File: src/rtl/hmm_pkg.sv
// Shared types and helpers for the keyword-spotter frame decision back-end.
package hmm_pkg;

  typedef enum logic [1:0] {
    ST_IDLE,
    ST_UPDATE,
    ST_SCAN,
    ST_OUT
  } state_t;

  function automatic int unsigned clog2(input int unsigned value);
    int unsigned r;
    r = 0;
    while ((32'd1 << r) < value) r++;
    return r;
  endfunction

endpackage

File: src/rtl/ll_window_acc.sv
// One model's sliding-window accumulator: WIN-deep circular history plus a running signed sum.
module ll_window_acc
  import hmm_pkg::*;
#(
  parameter int unsigned LL_W  = 32,
  parameter int unsigned WIN   = 8,
  parameter int unsigned ACC_W = LL_W + clog2(WIN)
) (
  input  logic             clk,
  input  logic             reset,
  input  logic             flush,
  input  logic             update,
  input  logic [LL_W-1:0]  sample,
  output logic [ACC_W-1:0] sum,
  output logic             primed
);

  localparam int unsigned       PTR_W     = clog2(WIN);
  localparam int unsigned       FILL_W    = clog2(WIN + 1);
  localparam logic [PTR_W-1:0]  PTR_LAST  = PTR_W'(WIN - 1);
  localparam logic [FILL_W-1:0] FILL_FULL = FILL_W'(WIN);
  localparam logic [FILL_W-1:0] FILL_LAST = FILL_W'(WIN - 1);

  logic [LL_W-1:0]   buf_q [WIN];
  logic [PTR_W-1:0]  wptr;
  logic [FILL_W-1:0] fill;
  logic [ACC_W-1:0]  add_term;
  logic [ACC_W-1:0]  sub_term;

  always_comb begin
    add_term = {{(ACC_W - LL_W){sample[LL_W-1]}}, sample};
    sub_term = '0;
    if (fill == FILL_FULL) begin
      sub_term = {{(ACC_W - LL_W){buf_q[wptr][LL_W-1]}}, buf_q[wptr]};
    end
  end

  // High when the pending update brings the window to WIN frames.
  assign primed = (fill >= FILL_LAST);

  always_ff @(posedge clk) begin
    if (reset || flush) begin
      sum  <= '0;
      wptr <= '0;
      fill <= '0;
    end else if (update) begin
      sum  <= sum + add_term - sub_term;
      wptr <= (wptr == PTR_LAST) ? '0 : wptr + 1'b1;
      if (fill != FILL_FULL) begin
        fill <= fill + 1'b1;
      end
    end
  end

  // History is never cleared; fill gating keeps stale entries out of the sum.
  always_ff @(posedge clk) begin
    if (update && !reset && !flush) begin
      buf_q[wptr] <= sample;
    end
  end

endmodule

File: src/rtl/hmm_frame_decider.sv
// Per-frame argmax over NUM_MODELS sliding-window likelihood sums, with keyword decision.
module hmm_frame_decider
  import hmm_pkg::*;
#(
  parameter  int unsigned NUM_MODELS = 3,
  parameter  int unsigned LL_W       = 32,
  parameter  int unsigned WIN        = 8,
  parameter  int unsigned WORD_IDX   = 0,
  parameter  int unsigned THRESH     = 0,
  localparam int unsigned ACC_W      = LL_W + clog2(WIN),
  localparam int unsigned IDX_W      = clog2(NUM_MODELS)
) (
  input  logic                       clk,
  input  logic                       reset,
  input  logic                       flush,
  input  logic [NUM_MODELS*LL_W-1:0] ll_i,
  input  logic [NUM_MODELS-1:0]      ll_dv,
  output logic                       busy,
  output logic                       overrun,
  output logic                       result_dv,
  output logic [IDX_W-1:0]           result_idx,
  output logic [ACC_W:0]             result_margin,
  output logic                       result_word
);

  localparam logic [IDX_W-1:0] SCAN_LAST = IDX_W'(NUM_MODELS - 1);
  localparam logic [IDX_W-1:0] WORD_C    = IDX_W'(WORD_IDX);
  localparam logic [ACC_W:0]   THRESH_C  = (ACC_W + 1)'(THRESH);

  state_t                   state;
  logic                     clear;
  logic                     do_update;
  logic [NUM_MODELS-1:0]    held;
  logic [NUM_MODELS-1:0]    primed;
  logic [LL_W-1:0]          hold [NUM_MODELS];
  logic [ACC_W-1:0]         sums [NUM_MODELS];
  logic [IDX_W-1:0]         scan_cnt;
  logic [IDX_W-1:0]         best_idx;
  logic signed [ACC_W-1:0]  best_sum;
  logic signed [ACC_W-1:0]  second_sum;
  logic signed [ACC_W-1:0]  cur;
  logic [IDX_W-1:0]         nx_idx;
  logic signed [ACC_W-1:0]  nx_best;
  logic signed [ACC_W-1:0]  nx_second;
  logic [ACC_W:0]           margin_n;

  assign clear     = reset || flush;
  assign do_update = (state == ST_UPDATE);
  assign busy      = (state != ST_IDLE);

  genvar g;
  generate
    for (g = 0; g < NUM_MODELS; g++) begin : g_acc
      ll_window_acc #(
        .LL_W  (LL_W),
        .WIN   (WIN),
        .ACC_W (ACC_W)
      ) u_acc (
        .clk    (clk),
        .reset  (reset),
        .flush  (flush),
        .update (do_update),
        .sample (hold[g]),
        .sum    (sums[g]),
        .primed (primed[g])
      );
    end
  endgenerate

  // A slot being consumed by UPDATE this cycle may be refilled in the same cycle.
  always_ff @(posedge clk) begin
    if (clear) begin
      held    <= '0;
      overrun <= 1'b0;
    end else begin
      for (int unsigned m = 0; m < NUM_MODELS; m++) begin
        if (ll_dv[m] && (!held[m] || do_update)) begin
          hold[m] <= ll_i[m*LL_W +: LL_W];
          held[m] <= 1'b1;
        end else if (ll_dv[m]) begin
          overrun <= 1'b1;
        end else if (do_update) begin
          held[m] <= 1'b0;
        end
      end
    end
  end

  // Fold the current model into best/second-best; strict '>' keeps the lowest index on ties.
  always_comb begin
    cur       = $signed(sums[scan_cnt]);
    nx_idx    = best_idx;
    nx_best   = best_sum;
    nx_second = second_sum;
    if (scan_cnt == '0) begin
      nx_idx    = '0;
      nx_best   = cur;
      nx_second = cur;
    end else if (cur > best_sum) begin
      nx_idx    = scan_cnt;
      nx_best   = cur;
      nx_second = best_sum;
    end else if ((scan_cnt == IDX_W'(1)) || (cur > second_sum)) begin
      nx_second = cur;
    end
    margin_n = {nx_best[ACC_W-1], nx_best} - {nx_second[ACC_W-1], nx_second};
  end

  always_ff @(posedge clk) begin
    if (clear) begin
      state         <= ST_IDLE;
      scan_cnt      <= '0;
      best_idx      <= '0;
      best_sum      <= '0;
      second_sum    <= '0;
      result_dv     <= 1'b0;
      result_idx    <= '0;
      result_margin <= '0;
      result_word   <= 1'b0;
    end else begin
      result_dv <= 1'b0;
      unique case (state)
        ST_IDLE: begin
          if (&held) begin
            state <= ST_UPDATE;
          end
        end
        ST_UPDATE: begin
          scan_cnt <= '0;
          state    <= (&primed) ? ST_SCAN : ST_IDLE;
        end
        ST_SCAN: begin
          best_idx   <= nx_idx;
          best_sum   <= nx_best;
          second_sum <= nx_second;
          // The last model is folded combinationally so the result lands on entry to OUT.
          if (scan_cnt == SCAN_LAST) begin
            result_dv     <= 1'b1;
            result_idx    <= nx_idx;
            result_margin <= margin_n;
            result_word   <= (nx_idx == WORD_C) && (margin_n >= THRESH_C);
            state         <= ST_OUT;
          end else begin
            scan_cnt <= scan_cnt + 1'b1;
          end
        end
        ST_OUT: begin
          state <= ST_IDLE;
        end
        default: begin
          state <= ST_IDLE;
        end
      endcase
    end
  end

endmodule

File: config.mk
export PLATFORM = ihp-sg13g2
export DESIGN_NAME = hmm_frame_decider
export DESIGN_NICKNAME = d
export VERILOG_FILES = /design/src/rtl/hmm_pkg.sv /design/src/rtl/ll_window_acc.sv /design/src/rtl/hmm_frame_decider.sv
export SDC_FILE = /design/constraint.sdc
export NUM_CORES = 2
export LEC_CHECK = 0
export BUFFER_PORTS_ARGS = -buffer_cell sg13g2_buf_2
export CORE_MARGIN = 20
export CORE_UTILIZATION = 30
export DETAILED_ROUTE_END_ITERATION = 10
export PLACE_DENSITY = 0.47
export SLEW_MARGIN = 15
export SYNTH_ARGS = -nofsm -noshare
export SYNTH_HDL_FRONTEND = slang
export SYNTH_SLANG_ARGS = --single-unit
File: constraint.sdc
create_clock -name clk -period 8.5 [get_ports clk]
set_clock_uncertainty 0.05 [all_clocks]
set_input_delay 1.7 -clock clk [delete_from_list [all_inputs] [get_ports clk]]
set_output_delay 1.7 -clock clk [all_outputs]
set_load 0.01 [all_outputs]
==> summary.md <==
| Metric | Value |
|---|---|
| Worst-margin pin slew | 1835 ps |
| Number of core rows | between 150 and 200 |
| Drt total wl | 278.4 mm |
| Critical path's most frequent cell | buf_1 |
| Largest net degree at the start of global routing | 17 |
| GRT Total Usage | ~7.5% |
| Vias in the first global route | 52440 |
| Clock slew seen by the registers of the worst setup and hold paths | 30 ps |
| Post-synth top flop | dfrbpq_1 |
| Max-slew violation count | 0 |
| Clock sink count | 1119 |
| CP Data Required Time | roughly 8800 ps |
| Die width | approximately 680 µm |
| Crit path buffers/inverters | 8 |
| Clock Latency Late Sink | roughly 460 ps |
| CP startpoint kind | register |
| Final ANT Viol Nets | 0 |
| Count of final setup violators | 0 |
| Worst vdd ir | 6415 µV |
| Period minus WS final | 6266 ps |
| RSZ-0062 raised after global routing | no |
| Failing checks | max-fanout violations |
| Seq/Total Area, Yosys | 44.09% |
| CTS max path bufs | 4 |
| N_taps | 0 |
| Hold_buf cts | 0 |
| IO Count | 144 |
| FF+latch count, synth | 1119 |
| CTS Root Cell | buf_16 |
| Most common library cells after synthesis | dfrbpq_1, mux2_1, nand2_1 |
| Area grow syn2layout | 11.23% |
| Final hold violation count | 0 |
| Placement-stage cell area | 129100 µm² |
| Antenna fix cells | 0 |
| Initial Utilization | between 30% and 40% |
| F_max | 159.6 MHz |
| First-pass DRT Iterations | 5 |
| Routability Congestion | 0.4724 |
| Post-synth cell types | 44 |
| Share of layout cells above drive strength 1 | 4.893% |
| Routed WL per cell | 33.89 µm |
| Worst min path class | register to register |
| Post-CTS sizing | 0 |
| Setup TNS | 0 ps |
| Worst EP arrival | between 6000 and 7000 ps |
| MaxCap Viol Count | 0 |
| Synth area leaders | dfrbpq_1, mux2_1, mux4_1, nand2_1, buf_1 |
| Ys Warns | 2 |
| Flop2flop setup slack | 2230 ps |
| Inserted Clock Buffers | 189 |
| Die area | between 400000 and 500000 µm² |
| # H-tree levels | 5 |
| Crit-path max FO | 8 |
| DR iter-0 viols | 2438 |
| Final Non-Filler Cells | 8215 |
| Slew Limit Headroom | 26.82% |
| Die Span Y | approximately 680 µm |
| Slowest CP cell | a221oi_1 |
| PwrDens | ~100 nW/µm² |
| Most numerous cell in the Yosys netlist | dfrbpq_1 |
| Vias per inst | around 6 |
| Post-DP HPWL | 216.5 mm |
| Antenna violations before repair | 1 |
| Post-synth top area share | 44.09% |
| First-pass GRT wire length | 406.7 mm |
| Synth area leader | dfrbpq_1 |
| Gr ovfl total | 0 |
| Syn_area_per_cell | 17.43 µm² |
| Fin nets | 8306 |
| Post-CTS Setup Bufs | 0 |
| DR DRC count | 0 |
| Post-Syn Area | 124300 µm² |
| Final period util | 73.72% |
| Worst Setup End Kind | register |
| IO buf count | 143 |
| Mapped Cells | 7135 |
| Critical path class | register to register |
| Max-fanout violation count | 1 |
| Crit-path max cell delay | 310 ps |
| Crit-path leading delay family | simple AND/OR/NAND/NOR gates |
| Status | finished, violations left |
| TritonCTS clock tree | built |
| Via count | 50680 |
| Placed insts | 8012 |
| P_leak | 17710 nW |
| Min Hold Slack | 230.1 ps |
| Finished Cell Area | around 140000 µm² |
| Core region area | 410900 µm² |
state kept, by name (all words and copies together) (netlist names), 9 cells and up, named ones only:
| signal | flops |
|---|---|
| best_sum | 35 |
| g_acc.u_acc.buf_q | 768 |
| g_acc.u_acc.fill | 12 |
| g_acc.u_acc.sum | 105 |
| g_acc.u_acc.wptr | 9 |
| hold | 96 |
| result_margin | 36 |
| second_sum | 35 |
power by group:
part | switching [mW] | internal [mW]
sequential | 0.136 | 7.25
clock | 1.76 | 3.44
combinational | 0.872 | 0.547
total | 2.77 | 11.2
path summary, 6_finish.rpt:
check	start	cells after the start	end
worst max-delay path	scan_cnt[0]	31	result_margin[34]
worst min-delay path	g_acc[2].u_acc.buf_q[6][8]	2	g_acc[2].u_acc.buf_q[6][8]
worst max register to register	scan_cnt[0]	31	result_margin[34]
worst min register to register	g_acc[2].u_acc.buf_q[6][8]	2	g_acc[2].u_acc.buf_q[6][8]
worst register-to-register path: cells and delay by family (launching register included):
kind                   cells  stage delay, ps
buffers and inverters      8            1590
XOR/XNOR                   1             130
flip-flops                 1             300
AND/OR/NAND/NOR           11            1980
multiplexers               2             360
AO/OA/AOI/OAI              9            1720
cells in the final DEF, fill, tap and decap left out, drive strengths merged:
cell and count:
and3 29, tiehi 1119, o21ai 520, and4 13, a221oi 79, a22oi 132, xor2 108, nand4 51
or3 17, nor4 55, nand2 726, or4 16, nand3 103, nand2b 107, xnor2 341, mux4 175
inv 185, nand3b 11, and2 109, nor2b 58, nor3 142, buf 899, dfrbpq 1119, mux2 915
a21oi 373, nor2 575, or2 103, a21o 135
per-stage QoR:
step           util (%)  power, mW  worst slack, ps
3_3_place_gp      31.43      8.844             2375
2_1_floorplan         -      8.583             4261
3_5_place_dp      31.43      8.865             2272
4_1_cts           33.65      14.09             2235
6_report          33.66      14.02             2234
5_1_grt           33.66      14.49             1643
cells by family after synthesis:
logic type                synth area share [%]
and+or+nand+nor                          14.17
muxes                                    18.72
buffers and inverters                    7.754
other                                 0.005838
DFF                                      44.09
AOI/OAI and AO/OA                        10.02
xor gates and xnor gates                 5.242
cell type report:
cell class / instances / area [µm²]
clock buffers: 201 / 9117
clock inverters: 1 / 5.443
fillers: 26370 / 272600
inverters: 184 / 1012
multi-input cells: 4893 / 59880
flip-flops and latches: 1119 / 54820
tie cells: 1119 / 8121
repair buffers: 698 / 5345
layer usage:
layer   GRT usage, %  wire length, µm  part of all wire [%]
Metal3         13.44           134700                    48
Metal5             0               31                 0.011
Metal2         16.66           137200                    49
Metal4        0.1743             6454                   2.3
(Power assumes the default switching activity.)
